This design was run with modified .lib files in place of the original ASAP7 PDK's. Gate delays, capacitances and power were changed (see the excerpt below), so these are not the results of the original ASAP7. The PDK's .lef, .gds and wire RC files are unchanged.

### src/rtl/axil_bar_decoder.sv
// AXI4-Lite BAR address decoder: one master fanned out to NUM_SLAVES register slaves.
// Independent write/read engines, DECERR for unmapped windows, SLVERR on slave timeout.
module axil_bar_decoder #(
    parameter int NUM_SLAVES      = 2,
    parameter int SLAVE_ADDR_BITS = 12,
    parameter int TIMEOUT         = 1024
) (
    input  logic                       clock,
    input  logic                       reset,
    input  logic [31:0]                m_awaddr,
    input  logic                       m_awvalid,
    output logic                       m_awready,
    input  logic [31:0]                m_wdata,
    input  logic [3:0]                 m_wstrb,
    input  logic                       m_wvalid,
    output logic                       m_wready,
    output logic [1:0]                 m_bresp,
    output logic                       m_bvalid,
    input  logic                       m_bready,
    input  logic [31:0]                m_araddr,
    input  logic                       m_arvalid,
    output logic                       m_arready,
    output logic [31:0]                m_rdata,
    output logic [1:0]                 m_rresp,
    output logic                       m_rvalid,
    input  logic                       m_rready,
    output logic [32*NUM_SLAVES-1:0]   s_awaddr,
    output logic [NUM_SLAVES-1:0]      s_awvalid,
    input  logic [NUM_SLAVES-1:0]      s_awready,
    output logic [32*NUM_SLAVES-1:0]   s_wdata,
    output logic [4*NUM_SLAVES-1:0]    s_wstrb,
    output logic [NUM_SLAVES-1:0]      s_wvalid,
    input  logic [NUM_SLAVES-1:0]      s_wready,
    input  logic [2*NUM_SLAVES-1:0]    s_bresp,
    input  logic [NUM_SLAVES-1:0]      s_bvalid,
    output logic [NUM_SLAVES-1:0]      s_bready,
    output logic [32*NUM_SLAVES-1:0]   s_araddr,
    output logic [NUM_SLAVES-1:0]      s_arvalid,
    input  logic [NUM_SLAVES-1:0]      s_arready,
    input  logic [32*NUM_SLAVES-1:0]   s_rdata,
    input  logic [2*NUM_SLAVES-1:0]    s_rresp,
    input  logic [NUM_SLAVES-1:0]      s_rvalid,
    output logic [NUM_SLAVES-1:0]      s_rready,
    output logic                       timeout_pulse
);
    localparam int IDX_W = (NUM_SLAVES > 1) ? $clog2(NUM_SLAVES) : 1;

    typedef enum logic [1:0] {W_IDLE, W_REQ, W_RESP, W_BACK} wstate_t;
    typedef enum logic [1:0] {R_IDLE, R_REQ, R_WAIT, R_BACK} rstate_t;

    // The whole upper address is compared, so windows beyond NUM_SLAVES never alias a real slave.
    function automatic logic is_mapped(input logic [31:0] a);
        return (32'(a >> SLAVE_ADDR_BITS) < 32'(NUM_SLAVES));
    endfunction

    wstate_t                    r_wstate;
    logic                       r_aw_held, r_w_held, r_aw_done, r_w_done;
    logic [31:0]                r_awaddr, r_wdata;
    logic [3:0]                 r_wstrb;
    logic [IDX_W-1:0]           r_wsel;
    logic [1:0]                 r_bresp;
    logic [31:0]                r_wcnt;

    rstate_t                    r_rstate;
    logic [SLAVE_ADDR_BITS-1:0] r_araddr;
    logic [IDX_W-1:0]           r_rsel;
    logic [31:0]                r_rdata;
    logic [1:0]                 r_rresp;
    logic [31:0]                r_rcnt;

    logic                       r_tpulse;
    logic                       r_live;

    logic        w_aw_hs, w_w_hs, w_aw_have, w_w_have, w_req_done;
    logic        w_wto_hit, w_rto_hit, w_wto_fire, w_rto_fire;
    logic [31:0] w_awaddr_n;

    assign m_awready = (r_wstate == W_IDLE) && !r_aw_held;
    assign m_wready  = (r_wstate == W_IDLE) && !r_w_held;
    assign m_bvalid  = (r_wstate == W_BACK);
    assign m_bresp   = r_bresp;
    assign m_arready = (r_rstate == R_IDLE);
    assign m_rvalid  = (r_rstate == R_BACK);
    assign m_rdata   = r_rdata;
    assign m_rresp   = r_rresp;
    assign timeout_pulse = r_tpulse;

    assign w_aw_hs    = m_awvalid && m_awready;
    assign w_w_hs     = m_wvalid && m_wready;
    assign w_aw_have  = r_aw_held || w_aw_hs;
    assign w_w_have   = r_w_held || w_w_hs;
    assign w_awaddr_n = r_aw_held ? r_awaddr : m_awaddr;
    assign w_req_done = (r_aw_done || s_awready[r_wsel]) && (r_w_done || s_wready[r_wsel]);

    assign w_wto_hit  = (TIMEOUT != 0) && (r_wcnt == 32'(TIMEOUT - 1));
    assign w_rto_hit  = (TIMEOUT != 0) && (r_rcnt == 32'(TIMEOUT - 1));
    // A slave response in the expiry cycle takes precedence over the timeout.
    assign w_wto_fire = w_wto_hit && (((r_wstate == W_REQ) && !w_req_done) ||
                                      ((r_wstate == W_RESP) && !s_bvalid[r_wsel]));
    assign w_rto_fire = w_rto_hit && (((r_rstate == R_REQ) && !s_arready[r_rsel]) ||
                                      ((r_rstate == R_WAIT) && !s_rvalid[r_rsel]));

    for (genvar g = 0; g < NUM_SLAVES; g++) begin : g_slv
        assign s_awvalid[g]        = (r_wstate == W_REQ) && (r_wsel == IDX_W'(g)) && !r_aw_done;
        assign s_wvalid[g]         = (r_wstate == W_REQ) && (r_wsel == IDX_W'(g)) && !r_w_done;
        assign s_awaddr[g*32 +: 32] = 32'(r_awaddr[SLAVE_ADDR_BITS-1:0]);
        assign s_wdata[g*32 +: 32]  = r_wdata;
        assign s_wstrb[g*4 +: 4]    = r_wstrb;
        assign s_arvalid[g]        = (r_rstate == R_REQ) && (r_rsel == IDX_W'(g));
        assign s_araddr[g*32 +: 32] = 32'(r_araddr);
        // Responses are always accepted; only the awaited one is forwarded, late ones drain away.
        assign s_bready[g]         = r_live;
        assign s_rready[g]         = r_live;
    end

    always_ff @(posedge clock) begin
        if (reset) begin
            r_live   <= 1'b0;
            r_tpulse <= 1'b0;
        end else begin
            r_live   <= 1'b1;
            r_tpulse <= w_wto_fire || w_rto_fire;
        end
    end

    always_ff @(posedge clock) begin
        if (reset) begin
            r_wstate  <= W_IDLE;
            r_aw_held <= 1'b0;
            r_w_held  <= 1'b0;
            r_aw_done <= 1'b0;
            r_w_done  <= 1'b0;
            r_awaddr  <= '0;
            r_wdata   <= '0;
            r_wstrb   <= '0;
            r_wsel    <= '0;
            r_bresp   <= 2'b00;
            r_wcnt    <= '0;
        end else begin
            case (r_wstate)
                W_IDLE: begin
                    if (w_aw_hs) begin
                        r_awaddr  <= m_awaddr;
                        r_aw_held <= 1'b1;
                    end
                    if (w_w_hs) begin
                        r_wdata  <= m_wdata;
                        r_wstrb  <= m_wstrb;
                        r_w_held <= 1'b1;
                    end
                    if (w_aw_have && w_w_have) begin
                        if (!is_mapped(w_awaddr_n)) begin
                            r_bresp  <= 2'b11;
                            r_wstate <= W_BACK;
                        end else begin
                            r_wsel    <= w_awaddr_n[SLAVE_ADDR_BITS +: IDX_W];
                            r_aw_done <= 1'b0;
                            r_w_done  <= 1'b0;
                            r_wcnt    <= '0;
                            r_wstate  <= W_REQ;
                        end
                    end
                end
                W_REQ: begin
                    r_wcnt <= r_wcnt + 32'd1;
                    if (s_awready[r_wsel]) r_aw_done <= 1'b1;
                    if (s_wready[r_wsel])  r_w_done  <= 1'b1;
                    if (w_req_done) begin
                        r_wstate <= W_RESP;
                    end else if (w_wto_fire) begin
                        r_bresp  <= 2'b10;
                        r_wstate <= W_BACK;
                    end
                end
                W_RESP: begin
                    r_wcnt <= r_wcnt + 32'd1;
                    if (s_bvalid[r_wsel]) begin
                        r_bresp  <= s_bresp[r_wsel*2 +: 2];
                        r_wstate <= W_BACK;
                    end else if (w_wto_fire) begin
                        r_bresp  <= 2'b10;
                        r_wstate <= W_BACK;
                    end
                end
                W_BACK: begin
                    if (m_bready) begin
                        r_aw_held <= 1'b0;
                        r_w_held  <= 1'b0;
                        r_wstate  <= W_IDLE;
                    end
                end
                default: r_wstate <= W_IDLE;
            endcase
        end
    end

    always_ff @(posedge clock) begin
        if (reset) begin
            r_rstate <= R_IDLE;
            r_araddr <= '0;
            r_rsel   <= '0;
            r_rdata  <= '0;
            r_rresp  <= 2'b00;
            r_rcnt   <= '0;
        end else begin
            case (r_rstate)
                R_IDLE: begin
                    if (m_arvalid) begin
                        if (!is_mapped(m_araddr)) begin
                            r_rdata  <= '0;
                            r_rresp  <= 2'b11;
                            r_rstate <= R_BACK;
                        end else begin
                            r_araddr <= m_araddr[SLAVE_ADDR_BITS-1:0];
                            r_rsel   <= m_araddr[SLAVE_ADDR_BITS +: IDX_W];
                            r_rcnt   <= '0;
                            r_rstate <= R_REQ;
                        end
                    end
                end
                R_REQ: begin
                    r_rcnt <= r_rcnt + 32'd1;
                    if (s_arready[r_rsel]) begin
                        r_rstate <= R_WAIT;
                    end else if (w_rto_fire) begin
                        r_rdata  <= 32'hDEAD_BEEF;
                        r_rresp  <= 2'b10;
                        r_rstate <= R_BACK;
                    end
                end
                R_WAIT: begin
                    r_rcnt <= r_rcnt + 32'd1;
                    if (s_rvalid[r_rsel]) begin
                        r_rdata  <= s_rdata[r_rsel*32 +: 32];
                        r_rresp  <= s_rresp[r_rsel*2 +: 2];
                        r_rstate <= R_BACK;
                    end else if (w_rto_fire) begin
                        r_rdata  <= 32'hDEAD_BEEF;
                        r_rresp  <= 2'b10;
                        r_rstate <= R_BACK;
                    end
                end
                R_BACK: begin
                    if (m_rready) r_rstate <= R_IDLE;
                end
                default: r_rstate <= R_IDLE;
            endcase
        end
    end
endmodule
### config.mk
export PLATFORM = asap7
export DESIGN_NAME = axil_bar_decoder
export DESIGN_NICKNAME = d
export VERILOG_FILES = /design/src/rtl/axil_bar_decoder.sv
export SDC_FILE = /design/constraint.sdc
export NUM_CORES = 1
export LEC_CHECK = 0
export BUFFER_PORTS_ARGS = -buffer_cell BUFx4_ASAP7_75t_R
export CAP_MARGIN = 20
export CORE_ASPECT_RATIO = 0.9
export CORE_MARGIN = 1
export CORE_UTILIZATION = 45
export CORNER = TC
export DETAILED_ROUTE_END_ITERATION = 8
export PLACE_DENSITY = 0.74
export SLEW_MARGIN = 25
export SYNTH_ARGS = -nofsm -noshare
export SYNTH_HDL_FRONTEND = slang
export SYNTH_SLANG_ARGS = --single-unit
export TC_NLDM_LIB_FILES = /design/modified/asap7sc7p5t_AO_RVT_TT_nldm_211120.lib /design/modified/asap7sc7p5t_INVBUF_RVT_TT_nldm_220122.lib /design/modified/asap7sc7p5t_OA_RVT_TT_nldm_211120.lib /design/modified/asap7sc7p5t_SIMPLE_RVT_TT_nldm_211120.lib /design/modified/asap7sc7p5t_SEQ_RVT_TT_nldm_220123.lib
### constraint.sdc
# times in ps, capacitances in fF
create_clock -name clock -period 935 [get_ports clock]
set_input_delay 140.25 -clock clock [delete_from_list [all_inputs] [get_ports clock]]
set_output_delay 140.25 -clock clock [all_outputs]
set_load 2 [all_outputs]
### asap7_excerpts/config.mk
# Excerpt of asap7/config.mk
# A value set with ?= is a default, which the design's own settings replace.
export DONT_USE_CELLS          = *x1p*_ASAP7* *xp*_ASAP7*
export DONT_USE_CELLS          += SDF* ICG*
export MIN_ROUTING_LAYER       ?= M2
export MIN_CLK_ROUTING_LAYER   ?= M4
export MAX_ROUTING_LAYER       ?= M7
### asap7_excerpts/tech.lef
# Excerpt of asap7/lef/asap7_tech_1x_201209.lef
LAYER M1
  TYPE ROUTING ;
  DIRECTION VERTICAL ;
  PITCH 0.036 ;
  WIDTH 0.018 ;
END M1
LAYER M2
  TYPE ROUTING ;
  DIRECTION HORIZONTAL ;
  WIDTH 0.018 ;
  PITCH 0.045 0.036 ;
END M2
LAYER M3
  TYPE ROUTING ;
  DIRECTION VERTICAL ;
  PITCH 0.036 ;
  WIDTH 0.018 ;
END M3
LAYER M4
  TYPE ROUTING ;
  DIRECTION HORIZONTAL ;
  PITCH 0.048 ;
  WIDTH 0.024 ;
END M4
LAYER M5
  TYPE ROUTING ;
  DIRECTION VERTICAL ;
  PITCH 0.048 ;
  WIDTH 0.024 ;
END M5
LAYER M6
  TYPE ROUTING ;
  DIRECTION HORIZONTAL ;
  PITCH 0.064 ;
  WIDTH 0.032 ;
END M6
LAYER M7
  TYPE ROUTING ;
  DIRECTION VERTICAL ;
  PITCH 0.064 ;
  WIDTH 0.032 ;
  TYPE ROUTING ;
  DIRECTION VERTICAL ;
END M7
# Excerpt of asap7/lef/asap7sc7p5t_28_R_1x_220121a.lef
SITE asap7sc7p5t
  CLASS CORE ;
  SIZE 0.054 BY 0.270 ;
END asap7sc7p5t
### asap7_excerpts/setRC.tcl
# Excerpt of asap7/setRC.tcl
# kohm/um and fF/um, for estimates until the routed wires are extracted.
set_layer_rc -layer M2 -resistance 4.62311E-02 -capacitance 1.84542E-01
set_layer_rc -layer M3 -resistance 3.63251E-02 -capacitance 1.53955E-01
set_layer_rc -layer M4 -resistance 2.03083E-02 -capacitance 1.89434E-01
set_layer_rc -layer M5 -resistance 1.93005E-02 -capacitance 1.71593E-01
set_layer_rc -layer M6 -resistance 1.18619E-02 -capacitance 1.76146E-01
set_layer_rc -layer M7 -resistance 1.25311E-02 -capacitance 1.47030E-01
set_wire_rc -signal -resistance 3.23151E-02 -capacitance 1.73323E-01
set_wire_rc -clock -resistance 5.13971E-02 -capacitance 1.44549E-01
### asap7_excerpts/modified/cells.lib
/* Modified .lib (not the original ASAP7 values) */
/* An excerpt, not the whole library; the values are the modified ones that the flow read. Cells:
   for some kinds of gate, the type with the most total area after synthesis of the first run. Some
   cells of the worst setup path after synthesis of the first run are included. Delay tables are
   given for some arcs of that path, cut to the rows and columns near its slews and loads. Where
   several tables fit an arc's edges, the slowest sets its delay; tables that set no delay on this
   path are left out. The other tables are samples, cut to their first index points. All files have
   the units and conditions of the first. Other cells, attributes and tables are omitted. */
/* /design/modified/asap7sc7p5t_AO_RVT_TT_nldm_211120.lib (modified) */
library (asap7sc7p5t_AO_RVT_TT_nldm_211120) {
  delay_model : table_lookup;
  capacitive_load_unit (1,ff);
  leakage_power_unit : "1pW";
  time_unit : "1ps";
  voltage_unit : "1V";
  input_threshold_pct_fall : 50;
  input_threshold_pct_rise : 50;
  nom_voltage : 0.7;
  output_threshold_pct_fall : 50;
  output_threshold_pct_rise : 50;
  slew_lower_threshold_pct_fall : 10;
  slew_lower_threshold_pct_rise : 10;
  slew_upper_threshold_pct_fall : 90;
  slew_upper_threshold_pct_rise : 90;
  lu_table_template (delay_template_7x7_x1) {
    variable_1 : input_net_transition;
    variable_2 : total_output_net_capacitance;
  }
  cell (AO21x1_ASAP7_75t_R) {
    area : 0.08748;
    leakage_power () {
      value : 81.2931;
    }
    pin (Y) {
      direction : output;
      function : "(A1 * A2) + (B)";
      max_capacitance : 46.08;
      timing () {
        related_pin : "A1";
        timing_sense : positive_unate;
        timing_type : combinational;
        cell_rise (delay_template_7x7_x1) {
          index_1 ("5, 10");
          index_2 ("0.72, 1.44");
          values ( \
            "22.0453, 26.3723", \
            "23.5102, 27.835" \
          );
        }
      }
    }
    pin (A1) {
      direction : input;
      capacitance : 0.544905;
    }
    pin (A2) {
      direction : input;
      capacitance : 0.55862;
    }
    pin (B) {
      direction : input;
      capacitance : 0.559322;
    }
  }
}
/* /design/modified/asap7sc7p5t_INVBUF_RVT_TT_nldm_220122.lib (modified) */
library (asap7sc7p5t_INVBUF_RVT_TT_nldm_211120) {
  lu_table_template (delay_template_7x7_x1) {
    variable_1 : input_net_transition;
    variable_2 : total_output_net_capacitance;
  }
  power_lut_template (power_template_7x7_x1) {
    variable_1 : input_transition_time;
    variable_2 : total_output_net_capacitance;
  }
  cell (BUFx2_ASAP7_75t_R) {
    area : 0.0729;
    leakage_power () {
      value : 81.8556;
    }
    pin (Y) {
      direction : output;
      function : "A";
      max_capacitance : 92.16;
      timing () {
        related_pin : "A";
        timing_sense : positive_unate;
        timing_type : combinational;
        cell_fall (delay_template_7x7_x1) {
          index_1 ("10, 20, 40");
          index_2 ("2.88, 5.76, 11.52");
          values ( \
            "35.5338, 43.5868, 58.3952", \
            "41.0332, 48.9837, 63.9482", \
            "51.135, 59.2197, 74.0878" \
          );
        }
      }
      internal_power () {
        related_pin : "A";
        rise_power (power_template_7x7_x1) {
          index_1 ("5, 10");
          index_2 ("1.44, 2.88");
          values ( \
            "0.161627, 0.169357", \
            "0.158238, 0.165325" \
          );
        }
      }
    }
    pin (A) {
      direction : input;
      capacitance : 0.560993;
    }
  }
  cell (INVx1_ASAP7_75t_R) {
    area : 0.04374;
    leakage_power () {
      value : 18.4172;
    }
    pin (Y) {
      direction : output;
      function : "!A";
      max_capacitance : 46.08;
      timing () {
        related_pin : "A";
        timing_sense : negative_unate;
        timing_type : combinational;
        cell_rise (delay_template_7x7_x1) {
          index_1 ("5, 10");
          index_2 ("0.72, 1.44");
          values ( \
            "9.39372, 13.3841", \
            "11.8311, 15.7976" \
          );
        }
      }
    }
    pin (A) {
      direction : input;
      capacitance : 0.694319;
    }
  }
}
/* /design/modified/asap7sc7p5t_OA_RVT_TT_nldm_211120.lib (modified) */
library (asap7sc7p5t_OA_RVT_TT_nldm_211120) {
  lu_table_template (delay_template_7x7_x1) {
    variable_1 : input_net_transition;
    variable_2 : total_output_net_capacitance;
  }
  power_lut_template (power_template_7x7_x1) {
    variable_1 : input_transition_time;
    variable_2 : total_output_net_capacitance;
  }
  cell (OA211x2_ASAP7_75t_R) {
    area : 0.11664;
    leakage_power () {
      value : 101.405;
    }
    pin (Y) {
      direction : output;
      function : "(A1 * B * C) + (A2 * B * C)";
      max_capacitance : 92.16;
      internal_power () {
        related_pin : "C";
        when : "(!A1 * A2 * B)";
        rise_power (power_template_7x7_x1) {
          index_1 ("5, 10, 20");
          index_2 ("1.44, 2.88, 5.76");
          values ( \
            "0.114944, 0.11872, 0.123544", \
            "0.11374, 0.117601, 0.122756", \
            "0.112883, 0.116447, 0.121293" \
          );
        }
      }
    }
    pin (A1) {
      direction : input;
      capacitance : 0.409997;
    }
    pin (A2) {
      direction : input;
      capacitance : 0.434203;
    }
    pin (B) {
      direction : input;
      capacitance : 0.330802;
    }
    pin (C) {
      direction : input;
      capacitance : 0.339741;
    }
  }
  cell (OA21x2_ASAP7_75t_R) {
    area : 0.10206;
    pin (Y) {
      direction : output;
      function : "(A1 * B) + (A2 * B)";
      max_capacitance : 92.16;
      timing () {
        related_pin : "A2";
        timing_sense : positive_unate;
        timing_type : combinational;
        cell_fall (delay_template_7x7_x1) {
          index_1 ("20, 40");
          index_2 ("1.44, 2.88");
          values ( \
            "27.1329, 30.4575", \
            "32.9107, 36.2546" \
          );
        }
      }
    }
    pin (A1) {
      direction : input;
      capacitance : 0.465935;
    }
    pin (A2) {
      direction : input;
      capacitance : 0.491308;
    }
    pin (B) {
      direction : input;
      capacitance : 0.481029;
    }
  }
}
/* /design/modified/asap7sc7p5t_SIMPLE_RVT_TT_nldm_211120.lib (modified) */
library (asap7sc7p5t_SIMPLE_RVT_TT_nldm_211120) {
  lu_table_template (delay_template_7x7_x1) {
    variable_1 : input_net_transition;
    variable_2 : total_output_net_capacitance;
  }
  cell (AND2x2_ASAP7_75t_R) {
    area : 0.08748;
    leakage_power () {
      value : 73.3951;
    }
    pin (Y) {
      direction : output;
      function : "(A * B)";
      max_capacitance : 92.16;
      timing () {
        related_pin : "B";
        timing_sense : positive_unate;
        timing_type : combinational;
        cell_rise (delay_template_7x7_x1) {
          index_1 ("10, 20");
          index_2 ("1.44, 2.88");
          values ( \
            "37.0339, 43.3794", \
            "42.3986, 48.6973" \
          );
        }
      }
    }
    pin (A) {
      direction : input;
      capacitance : 0.502659;
    }
    pin (B) {
      direction : input;
      capacitance : 0.547375;
    }
  }
  cell (NAND2x1_ASAP7_75t_R) {
    area : 0.08748;
    leakage_power () {
      value : 61.1278;
    }
    pin (Y) {
      direction : output;
      function : "(!A) + (!B)";
      max_capacitance : 46.08;
      timing () {
        related_pin : "A";
        timing_sense : negative_unate;
        timing_type : combinational;
        cell_rise (delay_template_7x7_x1) {
          index_1 ("5, 10, 20");
          index_2 ("0.72, 1.44, 2.88");
          values ( \
            "10.6884, 13.7415, 19.6965", \
            "12.4553, 15.6086, 21.5437", \
            "16.2232, 19.3171, 25.3257" \
          );
        }
      }
    }
    pin (A) {
      direction : input;
      capacitance : 0.950576;
    }
    pin (B) {
      direction : input;
      capacitance : 0.950718;
    }
  }
  cell (NOR2x1_ASAP7_75t_R) {
    area : 0.08748;
    leakage_power () {
      value : 31.1839;
    }
    pin (Y) {
      direction : output;
      function : "(!A * !B)";
      max_capacitance : 46.08;
      timing () {
        related_pin : "A";
        timing_sense : negative_unate;
        timing_type : combinational;
        cell_rise (delay_template_7x7_x1) {
          index_1 ("5, 10");
          index_2 ("0.72, 1.44");
          values ( \
            "10.5406, 13.727", \
            "12.2483, 15.4599" \
          );
        }
      }
    }
    pin (A) {
      direction : input;
      capacitance : 1.05143;
    }
    pin (B) {
      direction : input;
      capacitance : 1.06804;
    }
  }
  cell (OR4x1_ASAP7_75t_R) {
    area : 0.10206;
    leakage_power () {
      value : 36.419;
    }
    pin (Y) {
      direction : output;
      function : "(A) + (B) + (C) + (D)";
      max_capacitance : 46.08;
    }
    pin (A) {
      direction : input;
      capacitance : 0.47694;
    }
    pin (B) {
      direction : input;
      capacitance : 0.441484;
    }
    pin (C) {
      direction : input;
      capacitance : 0.438222;
    }
    pin (D) {
      direction : input;
      capacitance : 0.453786;
    }
  }
  cell (OR5x1_ASAP7_75t_R) {
    area : 0.11664;
    pin (Y) {
      direction : output;
      function : "(A) + (B) + (C) + (D) + (E)";
      max_capacitance : 46.08;
      timing () {
        related_pin : "E";
        timing_sense : positive_unate;
        timing_type : combinational;
        cell_fall (delay_template_7x7_x1) {
          index_1 ("10, 20, 40");
          index_2 ("0.72, 1.44");
          values ( \
            "58.1626, 63.8137", \
            "60.5185, 66.1761", \
            "64.5568, 70.2315" \
          );
        }
      }
    }
    pin (A) {
      direction : input;
      capacitance : 0.413329;
    }
    pin (B) {
      direction : input;
      capacitance : 0.375734;
    }
    pin (C) {
      direction : input;
      capacitance : 0.374405;
    }
    pin (D) {
      direction : input;
      capacitance : 0.374909;
    }
    pin (E) {
      direction : input;
      capacitance : 0.404755;
    }
  }
  cell (TIELOx1_ASAP7_75t_R) {
    area : 0.04374;
    leakage_power () {
      value : 0.678792;
    }
    pin (L) {
      direction : output;
      function : "0";
    }
  }
  cell (XOR2x2_ASAP7_75t_R) {
    area : 0.16038;
    leakage_power () {
      value : 126.826;
    }
    pin (Y) {
      direction : output;
      function : "(A * !B) + (!A * B)";
      max_capacitance : 92.16;
      timing () {
        related_pin : "B";
        timing_sense : negative_unate;
        timing_type : combinational;
        when : "A";
        cell_rise (delay_template_7x7_x1) {
          index_1 ("20, 40");
          index_2 ("1.44, 2.88, 5.76");
          values ( \
            "58.8735, 64.786, 74.9404", \
            "68.0405, 74.0557, 84.2035" \
          );
        }
      }
    }
    pin (A) {
      direction : input;
      capacitance : 0.764295;
    }
    pin (B) {
      direction : input;
      capacitance : 0.806786;
    }
  }
}
/* /design/modified/asap7sc7p5t_SEQ_RVT_TT_nldm_220123.lib (modified) */
library (asap7sc7p5t_SEQ_RVT_TT_nldm_220123) {
  lu_table_template (delay_template_7x7) {
    variable_1 : input_net_transition;
    variable_2 : total_output_net_capacitance;
  }
  power_lut_template (passive_power_template_7x1) {
    variable_1 : input_transition_time;
  }
  cell (DFFHQNx1_ASAP7_75t_R) {
    area : 0.2916;
    leakage_power () {
      value : 96.4895;
    }
    pin (QN) {
      direction : output;
      function : "IQN";
      max_capacitance : 46.08;
      timing () {
        related_pin : "CLK";
        timing_sense : non_unate;
        timing_type : rising_edge;
        cell_rise (delay_template_7x7) {
          index_1 ("5, 10, 20");
          index_2 ("0.72, 1.44, 2.88");
          values ( \
            "57.6693, 63.663, 73.4247", \
            "59.7919, 65.7923, 75.5562", \
            "63.7996, 69.8018, 79.5645" \
          );
        }
      }
    }
    pin (CLK) {
      direction : input;
      capacitance : 0.375041;
      internal_power () {
        when : "(!D * !QN)";
        fall_power (passive_power_template_7x1) {
          index_1 ("5, 10, 20");
          values ( \
            "0.4935, 0.490548, 0.485475" \
          );
        }
      }
    }
    pin (D) {
      direction : input;
      capacitance : 0.441469;
    }
    ff (IQN,IQNN) {
      clocked_on : "CLK";
      next_state : "!D";
    }
  }
}
The following results are with the modified .lib, not the original.
# --- Word-level counts from Yosys, hierarchy flattened ---
# Cells that the tools add are included.
word_totals:
  regBits: 192
  out_inout_bits: 252
  inputBits: 189
  wordCells: 172
op_classes:
  n_lt_le_gt_ge: 4
  reduce_logical: 59
  addsub: 2
  eq_ne: 22
  n_shift: 3
  bitwise: 2
  n_mux: 61
ops:
  columns: ["op", "n"]
  rows:
  - ["$mux W32", 10]
  - ["$pmux W32 S2", 2]
  - ["$pmux W32 S3", 1]
  - ["$add A32 B1 Y32 const B", 2]
  - ["$eq A32 B10 Y1 const B", 2]
  - ["$shiftx A64 B7 Y32", 1]
  - ["$mux W2", 22]
  - ["$lt A20 B2 Y1 const B", 2]
  - ["$logic_and A1 B1 Y1", 20]
  - ["$mux W1", 18]
  - ["$reduce_and A3 Y1", 6]
  - ["$pmux W2 S4", 2]
  - ["$reduce_and A4 Y1", 4]
  - ["$ne A2 B1 Y1 const B", 7]
  - ["$ne A2 B2 Y1 const B", 7]
  - ["$pmux W2 S3", 2]
  - ["$eq A2 B2 Y1 const B", 4]
  - ["$logic_not A1 Y1", 8]
  - ["$pmux W1 S2", 4]
  - ["$reduce_and A2 Y1", 4]
  - ["$reduce_bool A2 Y1", 4]
  - ["$shiftx A4 B3 Y2", 2]
  - ["$logic_or A1 B1 Y1", 7]
  - ["$reduce_bool A3 Y1", 2]
  - ["other kinds (5)", 10]

# --- Logic depth before layout (Yosys ltp) ---
# Gate-level depths: netlist of the first run.
depth:
  depth_word: 11
  depth_mapped: 10
  mapped_depth_nobuf: 7

# --- Least setup slack after synthesis of the first run ---
# No wires, ideal clock.
synth_timing:
  path_type: "input port to flip-flop"
  from: "in m_araddr[19]"
  to: "reg r_rcnt[20]"
  setup_ps: 25.6
  path_slack_ps: 398.0
  required_time_ps: 909.4
  path_stages: 8
  arrival_time_ps: 511.4
  n_path_buf: 1
  path_cell_list: "OR4x1 > OR4x1 > OA21x2 > OR4x1 > BUFx2 > OR5x1 > XOR2x2 > AND2x2"
synth_between:
  elab_chain_len: 3
synth_lines:
  columns: ["item", "line", "source"]
  rows:
  - ["start: declaration", "20", "input logic [31:0] m_araddr,"]
  - ["$lt A20 B2 Y1", "53", "return (32'(a >> SLAVE_ADDR_BITS) < 32'(NUM_SLAVES));"]
  - ["$ne A2 B1 Y1 (no line)", null, null]
  - ["$reduce_and A3 Y1 (no line)", null, null]
  - ["end signal: assignment", "222", "r_rcnt <= r_rcnt + 32'd1;"]
  - ["end signal: assignment", "232", "r_rcnt <= r_rcnt + 32'd1;"]
  - ["end: declaration", "69", "logic [31:0] r_rcnt;"]
# No other way between the ends.
# A chain may end at the register's enable or synchronous reset.

# --- Worst setup path after layout of the first run ---
layout_timing:
  from: "reg r_rsel"
  to: "out s_arvalid[1]"
layout_between:
  elab_chain_len: 1
layout_lines:
  columns: ["item", "line", "source"]
  rows:
  - ["start: declaration", "66", "logic [IDX_W-1:0] r_rsel;"]
  - ["start signal: assignment", "215", "r_rsel <= m_araddr[SLAVE_ADDR_BITS +: IDX_W];"]
  - ["$logic_and A1 B1 Y1", "109", "assign s_arvalid[g] = (r_rstate == R_REQ) && (r_rsel == IDX_W'(g));"]
  - ["end: declaration", "38", "output logic [NUM_SLAVES-1:0] s_arvalid,"]
# No other way between the ends.

# --- Use of the excerpt's cells after synthesis of the first run ---
synth_cell_usage:
  columns: ["cell_type", "n", "total_area_um2"]
  rows:
  - ["DFFHQNx1", 192, 55.987]
  - ["BUFx2", 305, 22.234]
  - ["OA211x2", 88, 10.264]
  - ["AND2x2", 97, 8.486]
  - ["NAND2x1", 89, 7.786]
  - ["AO21x1", 71, 6.211]
  - ["INVx1", 141, 6.167]
  - ["XOR2x2", 24, 3.849]
  - ["NOR2x1", 41, 3.587]
  - ["OR4x1", 35, 3.572]
  - ["OA21x2", 14, 1.429]
  - ["OR5x1", 6, 0.700]
  - ["TIELOx1", 1, 0.044]
  - ["types not in the excerpt (21)", 235, 28.183]
  - ["all cells", 1339, 158.499]

# --- Slew, load and delay along the worst setup path after synthesis of the first run ---
# No wires, ideal clock.
synth_launch:
  path_type: "input port to flip-flop"
  input_arrival_ps: 140.2
synth_path_arcs:
  columns: ["cell_type", "arc", "edges", "in_slew_ps", "fanout", "load_cap_fF", "arc_delay_ps", "out_arrival_ps"]
  rows:
  - ["OR4x1", "D to Y", "fall to fall", 0.0, 1, 0.45, 42.7, 182.9]
  - ["OR4x1", "D to Y", "fall to fall", 15.2, 2, 1.79, 55.4, 238.3]
  - ["OA21x2", "A2 to Y", "fall to fall", 26.9, 6, 2.62, 31.8, 270.2]
  - ["OR4x1", "B to Y", "fall to fall", 14.9, 1, 0.56, 44.4, 314.6]
  - ["BUFx2", "A to Y", "fall to fall", 16.2, 8, 4.23, 42.7, 357.3]
  - ["OR5x1", "E to Y", "fall to fall", 28.7, 1, 0.80, 62.9, 420.2]
  - ["XOR2x2", "B to Y", "fall to rise", 21.7, 1, 0.55, 56.0, 476.2]
  - ["AND2x2", "B to Y", "rise to rise", 14.9, 1, 0.44, 35.3, 511.4]
synth_path_end:
  arrival_time_ps: 511.4
  required_time_ps: 909.4
  path_slack_ps: 398.0

The following results are with the modified .lib, not the original.
==> impl_metrics.ini, run 1 <==
[synth]
ys.warnings.count = 1
mapped_cell_area_um2 = 158
synth_cell_types = 34
synthArstFlopShare_pct = 0
synth_top_area_share_pct = 35.3
post_synthesis_sequential_area_ratio_pct = 35.3
synth_top_cells_by_area = DFFHQNx1 (35%), BUFx2 (14%), OA211x2 (6.5%)
synthFlopType = DFFHQNx1
yosys_register_bits = 192
synth_area_leader = DFFHQNx1
synthesis.instances = 1339
synth.avg_cell_area_um2 = 0.118

[detailed_routing]
final_routed_wirelength_um = 3490
num_vias = 11463
drt-vias-per-instance = 7.00
dr.pass1.iters = 4
detailedRoute.firstIterationViolations = 263
count_of_antenna_violating_nets_left_after_detailed_routing = 0
post_drt_wl_per_cell_um = 2.13
drc = 0

[critical_path]
crit_family = buffers and inverters
reg2reg_start = r_rsel
worstReg2RegEnd = m_rresp[0]
r2r_slack_ps = 286
worstPathCellList = BUFx3, INVx2, AND3x1, BUFx4
slowest_stage = INVx2
critical_path_peak_fanout = 38
depth_of_the_most_critical_reg_to_reg_path = 7
worstSetupStartpointType = flop
critPathMaxStageDelay_ps = 122
timing.critical_path.buf_inv = 3
worst-endpoint-arrival_ps = 535
worstPathRequired_ps = 795
worstSetupPathType = flop to primary output
critPathCaptureType = primary output

[cts]
cts.clk_slew.worst_paths_ps = 30
tritoncts_sink_count = 192
tritoncts = done
cts.path.max_buffers = 2
cts.htree.levels = 4
clk_latency_ps = 144
cts_root_buf = BUFx4
cts-resized-gates = 0
cts_inserted_buffers = 17
ctsHoldBuffers = 0
cts_setup_buffers = 0

[hold_path]
min_path_cells = 2
whs_endpoint = r_wdata[4]
min-delay-path-class = input pin to flop
hold_start = m_wdata[4]

[power_and_ir_drop]
powerDensity_nw_per_um2 = 3650
power_after_layout_uw = 678
power.ir.vdd_worst_mv = 1.46
static-leakage-power_nw = 96.1

[die]
placeableCoreArea_um2 = 346
start_util_pct = 45.8
die_y_extent_um = 19.8
placementRows = 65
io_pins = 441
die_w_um = 21.8
die_area_um2 = 431

[timing]
finalSetupViolCount = 0
report.final.slew_viol_count = 0
setup_slack_ps = 260
clock-skew-final_ps = 8.89
timing.final.crit_share_pct = 72.2
final_number_of_hold_violating_endpoints = 0
setup_repair_after_global_routing_missed_its_margin = false
post-route-min-period_ps = 675
max-slew-margin-rel_pct = 30.1
fmax_mhz = 1480
timing_worst_slew_pin_value_ps = 224
setup_total_negative_slack_ps = 0

[placed_design]
routabilityCongestion = 0.567
port-buffer-count = 360
detailed_place_hpwl_um = 2710
dpl_worst_slack_ps = 278

[final_layout]
n_antenna_cell = 0
multi_input_area_um2 = 73.2
most_common_cell_after_layout_fill_and_taps_aside = BUFx4
seqCellArea_um2 = 56.0
nets = 1683
areaGrowthSynthToFinish_pct = 17.3
final_cell_mix = BUFx4 (361), DFFHQNx1 (192), INVx1 (139)
fillCellCount = 1758
share_of_post_route_cells_with_drive_strength_above_1_pct = 43.5

[flow_run]
max_cap_violations = 0

[grt]
overflow = 0
grtUsageTotal_pct = 9.54
grt_max_degree = 71
grt_pass1_vias = 10635
grt_first_pass_wirelength_um = 5370

[run_status]
run_status = completed
area by class of cell:
cell class / instances / share of cell area, %
Multi-Input combinational cell: 694 / 39.3
Clock buffer: 18 / 1.98
Sequential cell: 192 / 30.1
Tap cell: 130 / 2.04
Clock inverter: 14 / 1.09
Timing Repair Buffer: 368 / 20.2
Tie cell: 80 / 1.88
Inverter: 141 / 3.33
through the flow:
| stage | area, µm² | utilization, % | std cells | hold WS (ps) |
|---|---|---|---|---|
| global placement | 180 | 52.0 | 1603 | 66.6 |
| CTS | 186 | 53.8 | 1637 | 32.0 |
| global route | 186 | 53.8 | 1637 | 26.5 |
| floorplan | 162 | - | 1418 | 63.8 |
| finish | 186 | 53.8 | 1637 | 38.1 |
| detailed placement | 180 | 52.1 | 1605 | 66.4 |
state kept, by name (all words and copies together), names as in the netlist, 2 cells and up:
signal / count
r_wstate: 2
r_rcnt: 32
m_bresp: 2
r_rstate: 2
r_wcnt: 32
m_rresp: 2
m_rdata: 32
r_wstrb: 4
r_araddr: 12
r_wdata: 32
r_awaddr: 32
worst max-delay path by stage:
stage	startpoint	end	slack, ps	cells after the start
after floorplan	m_araddr[19]	r_rcnt[20]	398	8
after global routing	r_rsel	s_arvalid[1]	227	4
after CTS	r_rsel	s_arvalid[1]	242	4
after detailed placement	m_araddr[19]	r_rcnt[12]	278	7
after global placement	m_araddr[19]	r_rcnt[20]	283	7
final	r_rsel	s_arvalid[1]	260	4
cell usage after synthesis (all sizes together) (12+ instances only):
cell type,n
AO32,12
OA211,88
OR3,40
NOR2,41
AO21,71
XNOR2,17
BUF,311
OA21,14
AOI221,24
INV,141
OR4,35
NAND2,89
AOI21,15
AND4,27
AND2,98
AND3,47
DFFHQN,192
XOR2,24
OAI21,16
power by group:
part           total, mW  internal, mW  switching (mW)
Combinational      0.232         0.109           0.123
Clock              0.179        0.0863          0.0926
Sequential         0.267         0.247          0.0205
Total              0.678         0.442           0.236
worst reg2reg max path, delay by kind of cell, from the launching register on:
family,cells,stage delay [ps]
and+or+nand+nor,2,179
AOI/OAI and AO/OA,3,201
DFF,1,66
buffers and inverters,2,195
kinds of logic (layout without fill, tap and decap cells):
kind of cell,count (synthesis),in the layout,synth area share [%]
compound gates,247,247,18.3
xor+xnor,41,41,4.15
buf+inv,452,541,18.5
flops,192,192,35.3
other cells,1,80,0.0276
simple gates,406,406,23.7
routing by layer:
layer  global-route usage, %  wire length, µm  vias up
M1                         -                -     4481
M2                      21.4             1350     5888
M3                      17.0             1500      808
M4                      4.75              385      286
M5                      3.93              261        0
M6                         0                0        0
M7                         0                0        -
Note: power is estimated with default switching activity, not from simulation.
==> run 2, diff against run 1 <==
--- a/config.mk
+++ b/config.mk
@@ -12,7 +12,7 @@
 export CORE_UTILIZATION = 45
 export CORNER = TC
 export DETAILED_ROUTE_END_ITERATION = 8
-export PLACE_DENSITY = 0.74
+export PLACE_DENSITY = 0.76
 export SLEW_MARGIN = 25
 export SYNTH_ARGS = -nofsm -noshare
 export SYNTH_HDL_FRONTEND = slang
==> constraint.sdc (replaced) <==
# times in ps, capacitances in fF
create_clock -name clock -period 600 [get_ports clock]
set_input_delay 90 -clock clock [delete_from_list [all_inputs] [get_ports clock]]
set_output_delay 90 -clock clock [all_outputs]
set_load 2 [all_outputs]
The following results are with the modified .lib, not the original.
==> run 2 against run 1 <==
  * Clock skew grew 0.49 ps
  * Sequential share of layout area is 1.2 points lower
  * Cell area is 4.0% higher
  * Routed wire length is 6.2% higher
  * Sequential power increased by 56%
  * Clock-buffer cell count grew 2
  * Hold slack worse by 29 ps
  * Via count rose by 4.7%
  * Final cell count increased by 6.0%
  * Die area unchanged
  * Clock power grew 55%
  * Largest cell class unchanged
==> impl_metrics.ini, run 2 (same netlist as run 1, synthesis figures left out) <==
[die]
io_pins = 441
placementRows = 65
die_y_extent_um = 19.8
die_area_um2 = 431
start_util_pct = 45.8
die_w_um = 21.8
placeableCoreArea_um2 = 346

[power_and_ir_drop]
power.ir.vdd_worst_mv = 2.17
cellInternalPower_uw = 702
logic_gate_share_of_total_power_pct = 35.4
static-leakage-power_nw = 101
clkPwrFrac_pct = 25.8
total_switching_power_uw = 372
power_switching_share_pct = 34.6
powerDensity_nw_per_um2 = 5550
p_seq_share_pct = 38.8

[cts]
cts.path.max_buffers = 2
clk_latency_ps = 145
cts.htree.levels = 4
cts_inserted_buffers = 17
cts.clk_slew.worst_paths_ps = 28
tritoncts_sink_count = 192
cts_root_buf = BUFx4
tritoncts = done

[grt]
grt_first_pass_wirelength_um = 5750
grt_max_degree = 81
grtUsageTotal_pct = 10.2
overflow = 0
grt_pass1_vias = 11418

[critical_path]
worstPathCellList = INVx2, AND2x2, AND3x1, BUFx4
worstSetupPathType = flop to primary output
critical_path_peak_fanout = 10
worstPathRequired_ps = 510
critPathMaxStageDelay_ps = 110
timing.critical_path.buf_inv = 2
slowest_stage = DFFHQNx1
critPathCaptureType = primary output
worstSetupStartpointType = flop
worst-endpoint-arrival_ps = 472
crit_family = simple AND/OR/NAND/NOR gates

[detailed_routing]
drt-vias-per-instance = 6.91
dr.pass1.iters = 4
drc = 0
final_routed_wirelength_um = 3710
count_of_antenna_violating_nets_left_after_detailed_routing = 0
post_drt_wl_per_cell_um = 2.14
detailedRoute.firstIterationViolations = 188
num_vias = 11997

[final_layout]
fillCellCount = 1710
final_cell_mix = BUFx4 (361), DFFHQNx1 (192), INVx1 (138)
seqCellArea_um2 = 56.0
most_common_cell_after_layout_fill_and_taps_aside = BUFx4
areaGrowthSynthToFinish_pct = 22.1
multi_input_area_um2 = 73.2
nets = 1781
n_antenna_cell = 0
share_of_post_route_cells_with_drive_strength_above_1_pct = 47.0

[timing]
clock-skew-final_ps = 9.39
timing_worst_slew_pin_value_ps = 198
final_number_of_hold_violating_endpoints = 0
setup_total_negative_slack_ps = 0
finalSetupViolCount = 0
fmax_mhz = 1780
max-slew-margin-rel_pct = 38.1
post-route-min-period_ps = 562
report.final.slew_viol_count = 0
setup_repair_after_global_routing_missed_its_margin = false
timing.final.crit_share_pct = 93.6
final.hold.worst_slack_ps = 9.28

[hold_path]
min-delay-path-class = input pin to flop

[placed_design]
routabilityCongestion = 0.572
detailed_place_hpwl_um = 2830
port-buffer-count = 360

[flow_run]
max_cap_violations = 0

[run_status]
run_status = completed
## run 2: worst paths after layout
path,startpoint,end,slack (ps),cells after the start
hold / removal,reset,r_wstate[0],9,3
hold reg to reg,r_wcnt[2],r_wcnt[2],66,1
setup reg to reg,r_rcnt[14],m_rdata[19],60,7
setup / recovery,r_wstate[0],s_wvalid[1],38,4
## run 2: power by group through the flow
stage                     Clock, mW  Combinational, mW  Sequential (mW)
after global routing          0.294              0.399            0.419
after detailed placement          0              0.368            0.431
after global placement            0              0.365            0.430
after floorplan                   0              0.296            0.424
final                         0.277              0.381            0.416
after CTS                     0.282              0.379            0.416
## run 2: what timing repair did
| action | in CTS | in global routing |
|---|---|---|
| gates resized for setup | 0 | 1 |
| setup buffers | 0 | 0 |
| setup endpoints to repair | 0 | 3 |
| hold endpoints to repair | 86 | 0 |
| hold buffers | 84 | 0 |
## run 2: cell type report
type	count	share of cell area (%)
Multi-Input combinational cell	694	37.8
Sequential cell	192	28.9
Timing Repair Buffer	466	23.4
Inverter	141	3.21
Clock buffer	20	2.03
Tap cell	130	1.96
Tie cell	80	1.81
Clock inverter	12	0.814
## run 2: per-layer routing
| metal | vias up | wire (µm) | track usage (%) |
|---|---|---|---|
| M7 | - | 0 | 0 |
| M6 | 0 | 0 | 0 |
| M5 | 0 | 276 | 4.23 |
| M4 | 299 | 367 | 3.76 |
| M3 | 886 | 1660 | 18.9 |
| M2 | 6135 | 1410 | 23.1 |
| M1 | 4677 | - | - |
## run 2: tightest hold or removal path: cells and delay by family
family / cells / cell delay (ps)
AO/OA/AOI/OAI: 1 / 23
buffers and inverters: 2 / 60
## run 2: metrics by stage
step                setup slack [ps]  total power, mW  cell area (µm²)  cells  utilization [%]
finish                          38.1             1.07              193   1735             55.9
global route                    13.7             1.11              193   1735             55.9
CTS                             9.65             1.08              193   1733             55.8
detailed placement              60.3            0.799              181   1617             52.4
global placement                64.8            0.795              181   1617             52.4
floorplan                       90.7            0.719              162   1418                -
==> run 3, diff against run 2 <==
--- a/config.mk
+++ b/config.mk
@@ -7,12 +7,12 @@
 export LEC_CHECK = 0
 export BUFFER_PORTS_ARGS = -buffer_cell BUFx4_ASAP7_75t_R
 export CAP_MARGIN = 20
-export CORE_ASPECT_RATIO = 0.9
+export CORE_ASPECT_RATIO = 1.5
 export CORE_MARGIN = 1
 export CORE_UTILIZATION = 45
 export CORNER = TC
 export DETAILED_ROUTE_END_ITERATION = 8
-export PLACE_DENSITY = 0.76
+export PLACE_DENSITY = 0.74
 export SLEW_MARGIN = 25
 export SYNTH_ARGS = -nofsm -noshare
 export SYNTH_HDL_FRONTEND = slang
==> constraint.sdc (replaced) <==
# times in ps, capacitances in fF
create_clock -name clock -period 680 [get_ports clock]
set_input_delay 102 -clock clock [delete_from_list [all_inputs] [get_ports clock]]
set_output_delay 102 -clock clock [all_outputs]
set_load 2 [all_outputs]
The following results are with the modified .lib, not the original.
==> run 3 against run 2 <==
  * Sequential power down 12%
  * Global-route usage down 0.25 points
  * Critical path depth up 3
  * First-iteration DRC count down 15%
  * Clock power up 18%
  * Sequential share of layout area up 0.60 points
  * Critical path type is now flop to flop
  * Largest cell class unchanged
  * Highest routed layer unchanged
==> impl_metrics.ini, run 3 (same netlist as run 1, synthesis figures left out) <==
[critical_path]
crit_family = simple AND/OR/NAND/NOR gates
timing.critical_path.buf_inv = 1
worstSetupPathType = flop to flop
worstReg2RegEnd = r_wcnt[14]
r2r_slack_ps = 70
critPathCaptureType = flop
critPathMaxStageDelay_ps = 118
reg2reg_start = r_aw_held
worstPathCellList = INVx1, AND5x1, AO21x1, AO21x1, AND2x2, AND3x1, OA21x2
depth_of_the_most_critical_reg_to_reg_path = 7
critical_path_peak_fanout = 19
worst-endpoint-arrival_ps = 722
slowest_stage = AND2x2
worstPathRequired_ps = 792
worstSetupStartpointType = flop
cpMostUsedCell = AO21x1

[final_layout]
final_cell_mix = BUFx4 (360), DFFHQNx1 (192), INVx1 (140)
areaGrowthSynthToFinish_pct = 19.6
most_common_cell_after_layout_fill_and_taps_aside = BUFx4
nets = 1688
share_of_post_route_cells_with_drive_strength_above_1_pct = 43.6
n_antenna_cell = 0

[detailed_routing]
detailedRoute.firstIterationViolations = 159
post_drt_wl_per_cell_um = 2.16
drt-vias-per-instance = 6.71
final_routed_wirelength_um = 3630
dr.pass1.iters = 3
num_vias = 11266
count_of_antenna_violating_nets_left_after_detailed_routing = 0
drc = 0

[placed_design]
routabilityCongestion = 0.561
detailed_place_hpwl_um = 2870
port-buffer-count = 360

[timing]
finalSetupViolCount = 0
final_number_of_hold_violating_endpoints = 0
timing.final.crit_share_pct = 89.8
post-route-min-period_ps = 610
max-slew-margin-rel_pct = 40.3
setup_total_negative_slack_ps = 0
fmax_mhz = 1640
timing_worst_slew_pin_value_ps = 191
setup_repair_after_global_routing_missed_its_margin = false
clock-skew-final_ps = 15.3
report.final.slew_viol_count = 0

[cts]
cts_inserted_buffers = 17
tritoncts = done
tritoncts_sink_count = 192
cts.clk_slew.worst_paths_ps = 23
cts_setup_buffers = 0
cts.path.max_buffers = 2
cts.htree.levels = 4
cts-resized-gates = 0
ctsHoldBuffers = 0
cts_root_buf = BUFx8
clk_latency_ps = 134

[grt]
grtUsageTotal_pct = 9.92
grt_pass1_vias = 11092
grt_first_pass_wirelength_um = 5570
overflow = 0
grt_max_degree = 101

[hold_path]
min_path_cells = 2
hold_start = m_wdata[2]
whs_endpoint = r_wdata[2]
min-delay-path-class = input pin to flop

[power_and_ir_drop]
static-leakage-power_nw = 99.5
powerDensity_nw_per_um2 = 5380
power_after_layout_mw = 1.02
power.ir.vdd_worst_mv = 3.21

[die]
die_area_um2 = 433
io_pins = 441
placementRows = 84
placeableCoreArea_um2 = 347
die_y_extent_um = 25.0
start_util_pct = 45.7
die_w_um = 17.3

[run_status]
run_status = completed

[flow_run]
max_cap_violations = 0
run 3: worst reg2reg max path, stage delays in order, from the launching register on:
cell	delay, ps
DFFHQNx1	87
INVx1	61
AND5x1	89
AO21x1	37
AO21x1	107
AND2x2	123
AND3x1	67
OA21x2	23
run 3: worst max path at each step:
| stage | start | endpoint | cells past startpoint |
|---|---|---|---|
| global placement | r_aw_held | r_wcnt[14] | 7 |
| global route | r_aw_held | r_wcnt[31] | 7 |
| floorplan | r_rcnt[14] | m_rdata[18] | 8 |
| finish | r_aw_held | r_wcnt[14] | 7 |
| CTS | r_aw_held | r_wcnt[31] | 7 |
| detailed placement | r_aw_held | r_wcnt[15] | 7 |
run 3: area by class of cell:
type | instances | area [µm²]
Clock buffer | 21 | 6.34
Tie cell | 80 | 3.50
Tap cell | 168 | 4.90
Timing Repair Buffer | 373 | 38.3
Clock inverter | 11 | 1.18
Sequential cell | 192 | 56.0
Inverter | 141 | 6.20
Multi-Input combinational cell | 694 | 73.2
Fill cell | 1774 | 157
run 3: power by group:
group | total [mW] | switching, mW | internal, mW
sequential | 0.368 | 0.0288 | 0.340
clock | 0.327 | 0.134 | 0.193
combinational | 0.324 | 0.171 | 0.153
run 3: layer usage:
layer	up-vias	wire length, µm	track usage (%)	part of all wire [%]
M1	4491	-	-	-
M2	5882	1280	20.3	35
M3	711	1760	20.3	49
M4	182	404	4.49	11
M5	0	187	3.39	5.2
M6	0	0	0	0
M7	-	0	0	0
run 3: metrics by stage:
stage	setup slack (ps)	hold slack [ps]	util (%)	cell area, µm²	cells
6_report	69.6	13.8	54.7	190	1680
5_1_grt	52.4	5.13	54.7	190	1680
4_1_cts	78.5	11.1	54.7	190	1680
3_5_place_dp	82.2	67.8	52.5	182	1648
3_3_place_gp	91.1	65.6	52.4	182	1646
2_1_floorplan	171	63.8	-	162	1418
